==> config.mk <==
export PLATFORM = asap7
export DESIGN_NAME = sdram_arbiter
export DESIGN_NICKNAME = d
export VERILOG_FILES = /design/src/rtl/sdram_arbiter.sv
export SDC_FILE = /design/constraint.sdc
export NUM_CORES = 1
export LEC_CHECK = 0
export BUFFER_PORTS_ARGS = -buffer_cell BUFx2_ASAP7_75t_R
export CAP_MARGIN = 0
export CORE_MARGIN = 0.75
export CORE_UTILIZATION = 29
export CORNER = BC
export DETAILED_ROUTE_END_ITERATION = 10
export GPL_TIMING_DRIVEN = 0
export MAX_ROUTING_LAYER = M5
export SLEW_MARGIN = 15
export SYNTH_ARGS = -nofsm -noshare
export SYNTH_HDL_FRONTEND = slang
export SYNTH_SLANG_ARGS = --single-unit
==> constraint.sdc <==
# times in ps, capacitances in fF
create_clock -name clk -period 320 [get_ports clk]
set_clock_uncertainty 5 [all_clocks]
set_input_delay 32 -clock clk [delete_from_list [all_inputs] [get_ports clk]]
set_output_delay 32 -clock clk [all_outputs]
set_load 3 [all_outputs]
==> src/rtl/sdram_arbiter.sv <==
`default_nettype none
// +--------------------------------------------------------------------------+
// | sdram_arbiter                                                            |
// | Sequences the SDRAM command/address bus: init, then refresh/write/read.  |
// | Revision: 1.0                                                            |
// +--------------------------------------------------------------------------+
module sdram_arbiter #(
   parameter int CNT_REF  = 749,
   parameter int MAX_BUSY = 255
) (
   input  logic        clk,
   input  logic        rst_n,
   input  logic [3:0]  init_cmd,
   input  logic [11:0] init_addr,
   input  logic        init_end,
   input  logic [3:0]  aref_cmd,
   input  logic [11:0] aref_addr,
   input  logic        aref_end,
   input  logic        wr_req,
   input  logic [3:0]  wr_cmd,
   input  logic [11:0] wr_addr,
   input  logic        wr_end,
   input  logic        rd_req,
   input  logic [3:0]  rd_cmd,
   input  logic [11:0] rd_addr,
   input  logic        rd_end,
   output logic        aref_en,
   output logic        wr_en,
   output logic        rd_en,
   output logic [3:0]  sdram_cmd,
   output logic [11:0] sdram_addr,
   output logic        ref_miss,
   output logic        err_timeout
);

   localparam int c_BW = $clog2(MAX_BUSY + 1);

   localparam logic [2:0] c_INIT  = 3'd0;
   localparam logic [2:0] c_ARBIT = 3'd1;
   localparam logic [2:0] c_AREF  = 3'd2;
   localparam logic [2:0] c_WRITE = 3'd3;
   localparam logic [2:0] c_READ  = 3'd4;

   localparam logic [3:0]      c_NOP       = 4'b0111;
   localparam logic            c_OP_WR     = 1'b0;
   localparam logic            c_OP_RD     = 1'b1;
   localparam logic [9:0]      c_REF_LAST  = 10'(CNT_REF);
   localparam logic [c_BW-1:0] c_BUSY_LAST = c_BW'(MAX_BUSY - 1);

   logic [2:0]      r_state;
   logic [9:0]      r_timer;
   logic [c_BW-1:0] r_busy;
   logic            r_ref_pend;
   logic            r_last_op;
   logic            r_ref_miss;
   logic            r_err_timeout;

   logic [2:0]      w_state_nxt;
   logic            w_timeout;
   logic            w_wrap;
   logic            w_busy_max;
   logic            w_op_state;

   assign w_op_state = (r_state == c_AREF) || (r_state == c_WRITE) || (r_state == c_READ);
   assign w_busy_max = (r_busy == c_BUSY_LAST);
   assign w_wrap     = (r_state != c_INIT) && (r_timer == c_REF_LAST);

   always_comb begin
      w_state_nxt = r_state;
      w_timeout   = 1'b0;
      case (r_state)
         c_INIT: begin
            if (init_end) w_state_nxt = c_ARBIT;
         end
         c_ARBIT: begin
            if (r_ref_pend)          w_state_nxt = c_AREF;
            else if (wr_req && rd_req)
               w_state_nxt = (r_last_op == c_OP_RD) ? c_WRITE : c_READ;
            else if (wr_req)         w_state_nxt = c_WRITE;
            else if (rd_req)         w_state_nxt = c_READ;
         end
         c_AREF: begin
            if (aref_end)            w_state_nxt = c_ARBIT;
            else if (w_busy_max) begin
               w_state_nxt = c_ARBIT;
               w_timeout   = 1'b1;
            end
         end
         c_WRITE: begin
            if (wr_end)              w_state_nxt = c_ARBIT;
            else if (w_busy_max) begin
               w_state_nxt = c_ARBIT;
               w_timeout   = 1'b1;
            end
         end
         c_READ: begin
            if (rd_end)              w_state_nxt = c_ARBIT;
            else if (w_busy_max) begin
               w_state_nxt = c_ARBIT;
               w_timeout   = 1'b1;
            end
         end
         default: w_state_nxt = c_INIT;
      endcase
   end

   // The timer ticks on the edge leaving INIT so the first ARBIT cycle is count 1.
   always_ff @(posedge clk or negedge rst_n) begin
      if (!rst_n) begin
         r_state       <= c_INIT;
         r_timer       <= 10'd0;
         r_busy        <= '0;
         r_ref_pend    <= 1'b0;
         r_last_op     <= c_OP_RD;
         r_ref_miss    <= 1'b0;
         r_err_timeout <= 1'b0;
      end else begin
         r_state <= w_state_nxt;

         if ((r_state == c_INIT) && !init_end) r_timer <= 10'd0;
         else if (w_wrap)                      r_timer <= 10'd0;
         else                                  r_timer <= r_timer + 10'd1;

         if (w_op_state) r_busy <= r_busy + 1'b1;
         else            r_busy <= '0;

         // A wrap on the same edge as AREF entry keeps the new request pending.
         if (w_wrap) begin
            r_ref_pend <= 1'b1;
            if (r_ref_pend) r_ref_miss <= 1'b1;
         end else if ((r_state == c_ARBIT) && (w_state_nxt == c_AREF)) begin
            r_ref_pend <= 1'b0;
         end

         if (r_state == c_ARBIT) begin
            if (w_state_nxt == c_WRITE) r_last_op <= c_OP_WR;
            if (w_state_nxt == c_READ)  r_last_op <= c_OP_RD;
         end

         if (w_timeout) r_err_timeout <= 1'b1;
      end
   end

   assign aref_en     = (r_state == c_AREF);
   assign wr_en       = (r_state == c_WRITE);
   assign rd_en       = (r_state == c_READ);
   assign ref_miss    = r_ref_miss;
   assign err_timeout = r_err_timeout;

   always_comb begin
      sdram_cmd  = c_NOP;
      sdram_addr = 12'h000;
      case (r_state)
         c_INIT: begin
            sdram_cmd  = init_cmd;
            sdram_addr = init_addr;
         end
         c_AREF: begin
            sdram_cmd  = aref_cmd;
            sdram_addr = aref_addr;
         end
         c_WRITE: begin
            sdram_cmd  = wr_cmd;
            sdram_addr = wr_addr;
         end
         c_READ: begin
            sdram_cmd  = rd_cmd;
            sdram_addr = rd_addr;
         end
         default: begin
            sdram_cmd  = c_NOP;
            sdram_addr = 12'h000;
         end
      endcase
   end

endmodule
`default_nettype wire
# --- After elaboration in Yosys (flattened, before gate mapping) ---
# Cells that the tools add are included.
word_totals:
  romBits: 0
  output_inout_bits: 21
  mem_bits_rw: 0
  input_bits: 72
  n_memories: 0
  elab_cells: 56
  reg_bits: 25
  latchBits: 0
op_classes:
  eq_ne: 9
  n_div: 0
  n_reduce_logical: 13
  n_bitwise: 0
  n_lt_le_gt_ge: 0
  mul: 0
  shift: 0
  n_mux: 25
  addsub: 2
op_table:
  columns: ["operator", "count"]
  rows:
  - ["one-hot mux 12 bit (4 select lines)", 1]
  - ["two-way mux 3 bit", 10]
  - ["two-way mux 10 bit", 2]
  - ["one-hot mux 4 bit (4 select lines)", 1]
  - ["one-hot mux 3 bit (5 select lines)", 1]
  - ["== test 3 x 2 -> 1 bit (second input constant)", 4]
  - ["adder 10 x 1 -> 10 bit (second input constant)", 1]
  - ["== test 10 bit (second input constant)", 1]
  - ["adder 8 x 1 -> 8 bit (second input constant)", 1]
  - ["== test 8 bit (second input constant)", 1]
  - ["two-way mux 1 bit", 8]
  - ["two-way mux 8 bit", 1]
  - ["== test 3 bit (second input constant)", 2]
  - ["logical AND 1 bit", 4]
  - ["AND reduction 2 bit", 2]
  - ["nonzero test 2 bit", 2]
  - ["== test 3 x 1 -> 1 bit (second input constant)", 1]
  - ["zero test 3 bit", 1]
  - ["one-hot mux 1 bit (3 select lines)", 1]
  - ["nonzero test 3 bit", 1]
  - ["logical OR 1 bit", 2]
  - ["zero test 1 bit", 1]

# --- Depth between registers and ports, before layout ---
# Gate-level depths: netlist of the first run.
logic_depth:
  ltp_word: 9
  mapped_depth: 6
  ltp_nobuf: 5

# --- Worst setup path before layout of the first run ---
# OpenSTA, ideal clock, no wires.
synth_path:
  path_kind: "reg2reg"
  start: "reg r_timer[0]"
  end: "reg r_timer[9]"
  path_buffers: 0
  setup_ps: 14.5
  required_time_ps: 300.5
  path_slack_ps: 110.4
  stages_incl_launch_ff: 6
  arrival_time_ps: 190.0
  synth_period_minus_slack_ps: 209.6
  cell_sequence: "DFFASRHQNx1 OR5x1 OR3x2 OR3x1 XOR2x2 AND2x4"
synth_between:
  elab_chain_cells: 4
  word_cells_on_any_way: 5
  cone_classes: "add/sub: 1; eq/ne: 1; mux: 2; reduce/logical: 1"
synth_lines:
  columns: ["item", "line", "rtl"]
  rows:
  - ["from (decl)", "51", "logic [9:0] r_timer;"]
  - ["from (signal assigned)", "122", "else r_timer <= r_timer + 10'd1;"]
  - ["parallel branches: the longest is 2 deep, another holds adder 10 x 1 -> 10 bit", null, null]
  - ["two-way mux 10 bit (*)", "121", "else if (w_wrap) r_timer <= 10'd0;"]
  - ["two-way mux 10 bit (*)", "120", "if ((r_state == c_INIT) && !init_end) r_timer <= 10'd0;"]
# Mark *: on every way between the ends.
# A chain may end at the register's enable or synchronous reset.

# --- Final worst setup path of the first run ---
layout_path:
  start: "reg r_state[0]"
  end: "out sdram_addr[7]"
layout_between:
  elab_chain_cells: 2
  word_cells_on_any_way: 5
  cone_classes: "eq/ne: 3; mux: 1; reduce/logical: 1"
layout_lines:
  columns: ["item", "line", "rtl"]
  rows:
  - ["from (decl)", "50", "logic [2:0] r_state;"]
  - ["from (signal assigned)", "110", "r_state <= c_INIT;"]
  - ["from (signal assigned)", "118", "r_state <= w_state_nxt;"]
  - ["== test 3 bit (tied with other cells)", "153", "case (r_state)"]
  - ["one-hot mux 12 bit (4 select lines) (*)", "153", null]
  - ["to (decl)", "31", "output logic [11:0] sdram_addr,"]
# Mark *: on every way between the ends. The rest lies on a longest branch, timed or not.

==> impl_metrics.yaml, run 1 <==
cts:
  tritoncts_num_sinks: 25
  clock-root-buffer: "BUFx2"
  cts.clk_slew.worst_paths_ps: 33
  cts-root-to-sink-buffers: 2
  clock_latency_ps: 38
  post_cts_resize_count: 0
  htree_levels: 1
  cts_made_buffers: 3
  tritoncts: "built"
synthesis:
  async_reset_ff_frac: 1.00
  syn-instance-count: 173
  post-synth-top-area-cell: "DFFASRHQNx1"
  yosys_warnings: 1
  avgSynthCellArea_sq_um: 0.142
  mappedNetlistArea_sq_um: 24.6
  yosys-top-cells-area: "DFFASRHQNx1, AO221x1, AND3x1, AO22x1, NAND2x1"
  distinct_cells_synth: 32
  ys_dominant_reg_cell: "DFFASRHQNx1"
  sequential_share_of_the_synthesized_area: 0.385
  ys_seq_elements: 25
  fraction_of_post_synthesis_cell_area_in_the_top_cell_type_by_area: 0.385
power_and_ir_drop:
  swShare: 0.428
  worst_ir_drop_vdd_mv: 3.78
  power.net_switching_mw: 0.278
  p_total_mw: 0.648
  share_comb_of_total_power: 0.667
  power.internal_mw: 0.371
  p_clk_frac: 0.109
  power.leakage_nw: 17.3
  powerDensity_mw_per_mm2: 18600
  fraction_of_power_consumed_by_sequential_logic: 0.224
sta:
  timing.final.hold_violations: 0
  rsz0062_at_grt: "false"
  max_slew.worst_pin.slew_ps: 81.7
  final_min_period_over_clock_period: 0.861
  maxClockFrequency_mhz: 3630
  finalSetupViolations: 0
  final_period_demand_of_the_worst_path_ps: 275
  setup-tns-final_ps: 0
  maxSlewViolCount: 0
  slew_headroom: 0.745
floorplanning:
  die_height_um: 10.7
  dieArea_sq_um: 115
  initial_core_util: 0.301
  rows: 33
  ios: 93
  core_region_area_sq_um: 81.8
  die_width_um: 10.7
drt:
  iter_0_drt_violations: 111
  avgRoutedWirePerCell_um: 1.78
  number_of_vias_per_cell_after_detailed_routing: 6.39
  via_count: 2302
  drt-pass1-iter-count: 4
  drt.antenna.violating_nets: 0
  postRouteWirelength_um: 641
  drc_errors: 0
setup_path:
  cp_data_arrival_time_ps: 238
  worstSetupStartpoint: "r_state[0]"
  timing.critical_path.to_type: "output pin"
  start_kind: "flip-flop"
  worst_r2r_path_depth: 5
  timing.rr.start: "r_timer[0]"
  path_max_fanout: 10
  r2r-end: "r_timer[9]"
  critical_path.endpoint: "sdram_addr[7]"
  cp_data_required_time_ps: 283
  reg2reg_setup_slack_ps: 102
  critPathKind: "flip-flop to output pin"
final_layout:
  layout-drive-gt1-share: 0.476
  num-nets-final: 367
  num_antenna_cells: 0
  area_growth_syn_to_layout_pct: 41.5
global_routing:
  groute.usage.overall: 0.0881
  vias_in_the_first_global_route: 2283
  globalRoute.totalOverflow: 0
  global_route_wire_length_before_repair_um: 1000
  largest_net_degree_at_the_start_of_global_routing: 26
place:
  place.gp.congestion: 0.602
  portbufs: 92
  dpl.hpwl_um: 518
hold_path:
  timing.hold.worst.class: "input pin to async pin"
outcome:
  status: "finished clean"
run:
  maxCapViolations: 0
-- stage by stage --
| step | hold WS (ps) | setup slack, ps | instances | cell area, sq um | utilization |
|---|---|---|---|---|---|
| floorplan | 1.21 | 110 | 197 | 25.6 | - |
| global placement | 32.4 | 90.1 | 355 | 34.3 | 0.419 |
| detailed placement | 33.6 | 89.8 | 355 | 34.3 | 0.419 |
| CTS | 7.87 | 44.6 | 360 | 34.8 | 0.425 |
| global route | 5.95 | 34.4 | 360 | 34.8 | 0.425 |
| finish | 6.05 | 44.5 | 360 | 34.8 | 0.425 |
-- how the worst min path moves through the flow --
stage               slack [ps]          end         from  cells after the start
floorplan                    1    r_last_op        rst_n                      0
global placement            32  err_timeout  err_timeout                      1
detailed placement          34  err_timeout  err_timeout                      1
CTS                          8   r_timer[5]        rst_n                      2
global route                 6   r_timer[5]        rst_n                      2
finish                       6   r_timer[5]        rst_n                      2
-- flip-flops by register name, summed over array words and instances, names as in the netlist --
name / flops
r_last_op: 1
err_timeout: 1
r_ref_pend: 1
r_timer: 10
r_state: 3
r_busy: 8
ref_miss: 1
-- cell type report --
class	instances	area, sq um
fill	471	47.0
multi-input combinational	125	13.8
sequential	25	9.48
timing repair buffer	93	6.78
tap	66	1.92
tie	25	1.09
buffer	8	0.700
inverter	14	0.612
clock buffer	4	0.452
-- logic make-up after synthesis --
| family | after synthesis | synth area share |
|---|---|---|
| compound gates | 55 | 0.276 |
| buf+inv | 22 | 0.0533 |
| flops | 25 | 0.385 |
| xor+xnor | 5 | 0.0326 |
| other cells | 1 | 0.00178 |
| simple gates | 65 | 0.251 |
-- routing by layer --
metal  GRT usage  routed length (um)  vias up
M1             -                   -      870
M2         0.154                 243     1194
M3         0.119                 265      156
M4        0.0242                  46       82
M5        0.0379                  86        0
M6             -                   0        0
M7             -                   0        -
-- cell usage in the layout, fill, tap and decap left out, types with 2 or more instances in the layout --
cell         count
AOI21x1          2
AO221x1         16
AND2x4           2
OR4x2            2
BUFx2          102
OA21x2           7
DFFASRHQNx1     25
OR3x1            9
AND3x1          16
AO32x1           7
OAI21x1          7
AND3x2           5
NAND2x1         12
OR5x1            2
AO21x1           6
AO22x1           8
AND2x2           6
TIEHIx1         25
OR2x2            4
INVx1           14
XOR2x2           5
-- power groups by stage --
| stage | clock [mW] | combinational [mW] | sequential (mW) |
|---|---|---|---|
| 2_1_floorplan | 0 | 0.324 | 0.145 |
| 3_3_place_gp | 0 | 0.432 | 0.148 |
| 3_5_place_dp | 0 | 0.433 | 0.148 |
| 4_1_cts | 0.0723 | 0.434 | 0.145 |
| 5_1_grt | 0.0758 | 0.450 | 0.148 |
| 6_report | 0.0710 | 0.432 | 0.145 |
-- worst max-delay path, stage by stage (launching register included) --
cell and delay, ps:
DFFASRHQNx1 49, BUFx2 28, AND2x2 26, AND2x2 26, BUFx2 28, AO221x1 24
BUFx2 17
-- cell usage after synthesis, drive strengths merged, types with 2 or more instances --
cell type and n:
AND2 8, AND3 21, AO21 6, AO22 8, AO221 16, AO32 7
AOI21 2, BUF 8, DFFASRHQN 25, INV 14, NAND2 12, OA21 7
OAI21 7, OR2 5, OR3 11, OR4 3, OR5 2, XOR2 5
-- repair_timing --
item	CTS	global route
endpoints found under the hold margin	17	0
hold buffers	1	0
setup buffers	0	0
Power figures use the tool's default switching activity.
==> inputs of run 2 (changes only) <==
--- a/config.mk
+++ b/config.mk
@@ -5,6 +5,7 @@
 export SDC_FILE = /design/constraint.sdc
 export NUM_CORES = 1
 export LEC_CHECK = 0
+export ABC_CLOCK_PERIOD_IN_PS = 290
 export BUFFER_PORTS_ARGS = -buffer_cell BUFx2_ASAP7_75t_R
 export CAP_MARGIN = 0
 export CORE_MARGIN = 0.75
@@ -13,6 +14,7 @@
 export DETAILED_ROUTE_END_ITERATION = 10
 export GPL_TIMING_DRIVEN = 0
 export MAX_ROUTING_LAYER = M5
+export PLACE_DENSITY = 0.61
 export SLEW_MARGIN = 15
 export SYNTH_ARGS = -nofsm -noshare
 export SYNTH_HDL_FRONTEND = slang
==> constraint.sdc (replaced) <==
# times in ps, capacitances in fF
create_clock -name clk -period 290 [get_ports clk]
set_clock_uncertainty 5 [all_clocks]
set_input_delay 29 -clock clk [delete_from_list [all_inputs] [get_ports clk]]
set_output_delay 29 -clock clk [all_outputs]
set_load 3 [all_outputs]
==> run 2 against run 1 <==
Net effect:
- wire length decreased by 1.2%
- power increased by 10%
- clock-buffer cell count unchanged
- critical path depth unchanged
- critical path type unchanged
- largest cell class unchanged
==> impl_metrics.yaml, run 2 (synthesis results as in run 1) <==
outcome:
  status: "finished clean"
drt:
  number_of_vias_per_cell_after_detailed_routing: 6.19
  postRouteWirelength_um: 633
  wl_m3_um: 262
  drt-pass1-iter-count: 6
  drt.antenna.violating_nets: 0
  avgRoutedWirePerCell_um: 1.76
  via_count: 2230
  dr_wl_m4_um: 51
  drc_errors: 0
  iter_0_drt_violations: 51
  drt-m2-wl_um: 240
sta:
  timing.final.hold_violations: 0
  slew_headroom: 0.716
  final_min_period_over_clock_period: 0.932
  final_period_demand_of_the_worst_path_ps: 270
  finalSetupViolations: 0
  maxClockFrequency_mhz: 3700
  maxSlewViolCount: 0
  max_slew.worst_pin.slew_ps: 90.7
  finalHoldWorstSlack_ps: 3.24
  rsz0062_at_grt: "false"
  setup-tns-final_ps: 0
cts:
  cts_post_setup_buffers_inserted: 0
  post_cts_hold_buffer_count: 1
  tritoncts_num_sinks: 25
  tritoncts: "built"
  cts.clk_slew.worst_paths_ps: 31
  cts_made_buffers: 3
  clock-root-buffer: "BUFx2"
  clock_latency_ps: 37
  htree_levels: 1
  cts-root-to-sink-buffers: 2
  post_cts_resize_count: 0
place:
  portbufs: 92
  place.gp.congestion: 0.610
  post_dp_cell_area_sq_um: 34.3
  dpl.hpwl_um: 521
floorplanning:
  rows: 33
  die_height_um: 10.7
  initial_core_util: 0.301
  dieArea_sq_um: 115
  core_region_area_sq_um: 81.8
  die_width_um: 10.7
  ios: 93
final_layout:
  layout.cell_area.non_filler_sq_um: 34.8
  most_frequent_standard_cell_in_the_layout_excluding_fill_and_tap_cells: "BUFx2"
  reg_top3: "r_timer x10, r_busy x8, r_state x3"
  area_growth_syn_to_layout_pct: 41.5
  leading_cell_types_in_the_layout_fill_and_taps_excluded: "BUFx2, DFFASRHQNx1, TIEHIx1"
  num_antenna_cells: 0
  largest_register_ff_count: 10
  max_flop_register: "r_timer"
  num-nets-final: 367
  layout-drive-gt1-share: 0.476
setup_path:
  start_kind: "flip-flop"
  timing.critical_path.to_type: "output pin"
  cp_data_arrival_time_ps: 236
  path_max_fanout: 10
  cp_data_required_time_ps: 256
  critPathKind: "flip-flop to output pin"
hold_path:
  timing.hold.worst.class: "input pin to async pin"
global_routing:
  vias_in_the_first_global_route: 2126
  globalRoute.totalOverflow: 0
  global_route_wire_length_before_repair_um: 984
  largest_net_degree_at_the_start_of_global_routing: 26
  groute.usage.overall: 0.0871
power_and_ir_drop:
  powerDensity_mw_per_mm2: 20500
  worst_ir_drop_vdd_mv: 4.34
  power.leakage_nw: 17.3
run:
  maxCapViolations: 0
-- run 2: cell counts in the layout (fill, tap and decap cells not counted) --
No cell type changed its count.
-- run 2: layout make-up --
type | instances | area (sq um)
inverter | 14 | 0.612
fill | 441 | 47.0
tie | 25 | 1.09
sequential | 25 | 9.48
timing repair buffer | 93 | 6.78
tap | 66 | 1.92
multi-input combinational | 125 | 13.8
buffer | 8 | 0.700
clock buffer | 4 | 0.452
-- run 2: per-stage QoR --
step           utilization  std cells  setup slack, ps  total power, mW
2_1_floorplan            -        197             80.4            0.518
3_3_place_gp         0.419        355             64.1            0.639
3_5_place_dp         0.419        355             62.6            0.641
4_1_cts              0.425        360             17.8            0.719
5_1_grt              0.425        360             9.14            0.741
6_report             0.425        360             19.9            0.713
-- run 2: path summary, 6_finish.rpt --
check | from | endpoint | slack, ps | depth (start not counted)
max in group asynchronous | rst_n | r_last_op | 230 | 2
min reg2reg | err_timeout | err_timeout | 32 | 1
min in group clk | rd_end | err_timeout | 6 | 4
max reg2reg | r_timer[0] | r_timer[9] | 72 | 5
min | rst_n | r_timer[5] | 3 | 2
max | r_state[0] | sdram_addr[2] | 20 | 6
-- run 2: critical path, stage by stage (launching register included) --
cell         delay [ps]
DFFASRHQNx1          49
BUFx2                27
AND2x2               26
AND2x2               27
BUFx2                27
AO221x1              23
BUFx2                17
-- run 2: power by group --
group,switching (mW),internal (mW),total [mW]
clock network,0.0392,0.0376,0.0769
registers,0.0312,0.129,0.160
logic,0.234,0.243,0.476
total,0.304,0.409,0.713
-- run 2: metal layers --
| metal | vias to the layer above | global-route usage | part of all wire |
|---|---|---|---|
| M3 | 148 | 0.114 | 0.41 |
| M6 | 0 | - | 0 |
| M5 | 0 | 0.0327 | 0.12 |
| M1 | 870 | - | - |
| M7 | - | - | 0 |
| M2 | 1129 | 0.159 | 0.38 |
| M4 | 83 | 0.0267 | 0.081 |
==> inputs of run 3 (changes only) <==
--- a/config.mk
+++ b/config.mk
@@ -11,10 +11,12 @@
 export CORE_MARGIN = 0.75
 export CORE_UTILIZATION = 29
 export CORNER = BC
+export CTS_BUF_LIST = BUFx2_ASAP7_75t_R BUFx4_ASAP7_75t_R BUFx8_ASAP7_75t_R
 export DETAILED_ROUTE_END_ITERATION = 10
 export GPL_TIMING_DRIVEN = 0
 export MAX_ROUTING_LAYER = M5
 export PLACE_DENSITY = 0.61
+export SKIP_CTS_REPAIR_TIMING = 1
 export SLEW_MARGIN = 15
 export SYNTH_ARGS = -nofsm -noshare
 export SYNTH_HDL_FRONTEND = slang
==> run 3 against run 2 <==
Net effect:
- global-route usage barely moved
- sequential cell count did not move
- die area did not move
- fmax fell by 0.11%
- non-clock buffer count did not move
- clock power fell by 29%
- worst setup slack got worse by 0.29 ps
- power fell by 3.2%
- critical path type unchanged
- critical endpoint unchanged
==> impl_metrics.yaml, run 3 (synthesis results as in run 1) <==
outcome:
  status: "finished clean"
final_layout:
  area_growth_syn_to_layout_pct: 40.8
  layout-drive-gt1-share: 0.476
  reg_top3: "r_timer x10, r_busy x8, r_state x3"
  largest_register_ff_count: 10
  leading_cell_types_in_the_layout_fill_and_taps_excluded: "BUFx2, DFFASRHQNx1, TIEHIx1"
  max_flop_register: "r_timer"
  n_fill_cell: 442
  num_antenna_cells: 0
  most_frequent_standard_cell_in_the_layout_excluding_fill_and_tap_cells: "BUFx2"
  finalNonFillerCells: 360
  num-nets-final: 367
place:
  dpl.hpwl_um: 521
  place.gp.congestion: 0.610
  place.detailed.instances: 355
  portbufs: 92
floorplanning:
  dieArea_sq_um: 115
  core_region_area_sq_um: 81.8
  die_height_um: 10.7
  rows: 33
  ios: 93
  die_width_um: 10.7
  initial_core_util: 0.301
sta:
  slew_headroom: 0.735
  setup-tns-final_ps: 0
  finalSetupViolations: 0
  final_period_demand_of_the_worst_path_ps: 270
  maxSlewViolCount: 0
  maxClockFrequency_mhz: 3700
  final_min_period_over_clock_period: 0.933
  max_slew.worst_pin.slew_ps: 85.0
  rsz0062_at_grt: "false"
  timing.final.hold_violations: 0
setup_path:
  worst_path_max_delay_cell: "DFFASRHQNx1"
  cp_data_required_time_ps: 256
  cp_data_arrival_time_ps: 236
  critical_path.top_delay_family: "buffers and inverters"
  reg2reg_setup_slack_ps: 72
  timing.rr.start: "r_timer[0]"
  slowest_delay_ps: 49
  critPathKind: "flip-flop to output pin"
  cpMostUsedCell: "BUFx2"
  start_kind: "flip-flop"
  r2r-end: "r_timer[9]"
  worst_r2r_path_depth: 5
  timing.critical_path.cells: "BUFx2, AND2x2, AND2x2, BUFx2, AO221x1, BUFx2"
  cp_num_buf_inv: 3
  path_max_fanout: 10
  timing.critical_path.to_type: "output pin"
cts:
  htree_levels: 1
  cts-root-to-sink-buffers: 2
  clock-root-buffer: "BUFx2"
  cts_made_buffers: 3
  tritoncts_num_sinks: 25
  clock_latency_ps: 36
  tritoncts: "built"
  cts.clk_slew.worst_paths_ps: 31
global_routing:
  globalRoute.totalOverflow: 0
  global_route_wire_length_before_repair_um: 979
  largest_net_degree_at_the_start_of_global_routing: 26
  groute.usage.overall: 0.0867
  vias_in_the_first_global_route: 2117
hold_path:
  timing.hold.worst.class: "input pin to async pin"
drt:
  via_count: 2185
  drt.antenna.violating_nets: 0
  iter_0_drt_violations: 51
  avgRoutedWirePerCell_um: 1.75
  postRouteWirelength_um: 630
  drc_errors: 0
  drt-pass1-iter-count: 4
  number_of_vias_per_cell_after_detailed_routing: 6.07
power_and_ir_drop:
  power.leakage_nw: 17.1
  p_total_mw: 0.691
  worst_ir_drop_vdd_mv: 4.31
  powerDensity_mw_per_mm2: 19900
run:
  maxCapViolations: 0
==> run 3: cell types whose count changed in the layout (fill, tap and decap cells not counted) <==
cell and change:
BUFx12 -1, INVx2 +1
==> run 3: worst max path at each step <==
stage	cells past startpoint	start	to	slack [ps]
after floorplan	5	r_timer[0]	r_timer[9]	80
after global placement	6	r_state[0]	sdram_addr[2]	64
after detailed placement	6	r_state[0]	sdram_cmd[2]	63
after CTS	6	r_state[0]	sdram_addr[2]	18
after global routing	6	r_state[0]	sdram_addr[7]	9
final	6	r_state[0]	sdram_addr[2]	20
==> run 3: metrics by stage <==
stage	worst slack (ps)	utilization	hold WS (ps)	cell area, sq um
floorplan	80.4	-	-1.79	25.6
global placement	64.1	0.419	32.4	34.3
detailed placement	62.6	0.419	32.4	34.3
CTS	17.7	0.422	-6.25	34.6
global route	9.24	0.423	3.09	34.6
finish	19.6	0.423	4.02	34.6
==> run 3: area by class of cell <==
cell class                      instances  area, sq um  area share
Multi-Input combinational cell        125         13.8       0.397
Sequential cell                        25         9.48       0.274
Timing Repair Buffer                   93         6.78       0.196
Tap cell                               66         1.92      0.0556
Tie cell                               25         1.09      0.0316
Buffer                                  8        0.700      0.0202
Inverter                               14        0.612      0.0177
Clock buffer                            3        0.219     0.00632
Clock inverter                          1       0.0583     0.00168
==> run 3: metal layers <==
layer	track usage	up-vias	share of wire	routed length, um
M5	0.0316	0	0.12	78
M2	0.159	1093	0.39	246
M4	0.0267	80	0.078	49
M3	0.113	142	0.41	256
M6	-	0	0	0
M1	-	870	-	-
M7	-	-	0	0
==> run 3: where the power goes <==
part / total [mW] / internal [mW] / switching [mW]
logic: 0.476 / 0.243 / 0.234
clock network: 0.0543 / 0.0154 / 0.0389
registers: 0.160 / 0.129 / 0.0311
total: 0.691 / 0.387 / 0.304
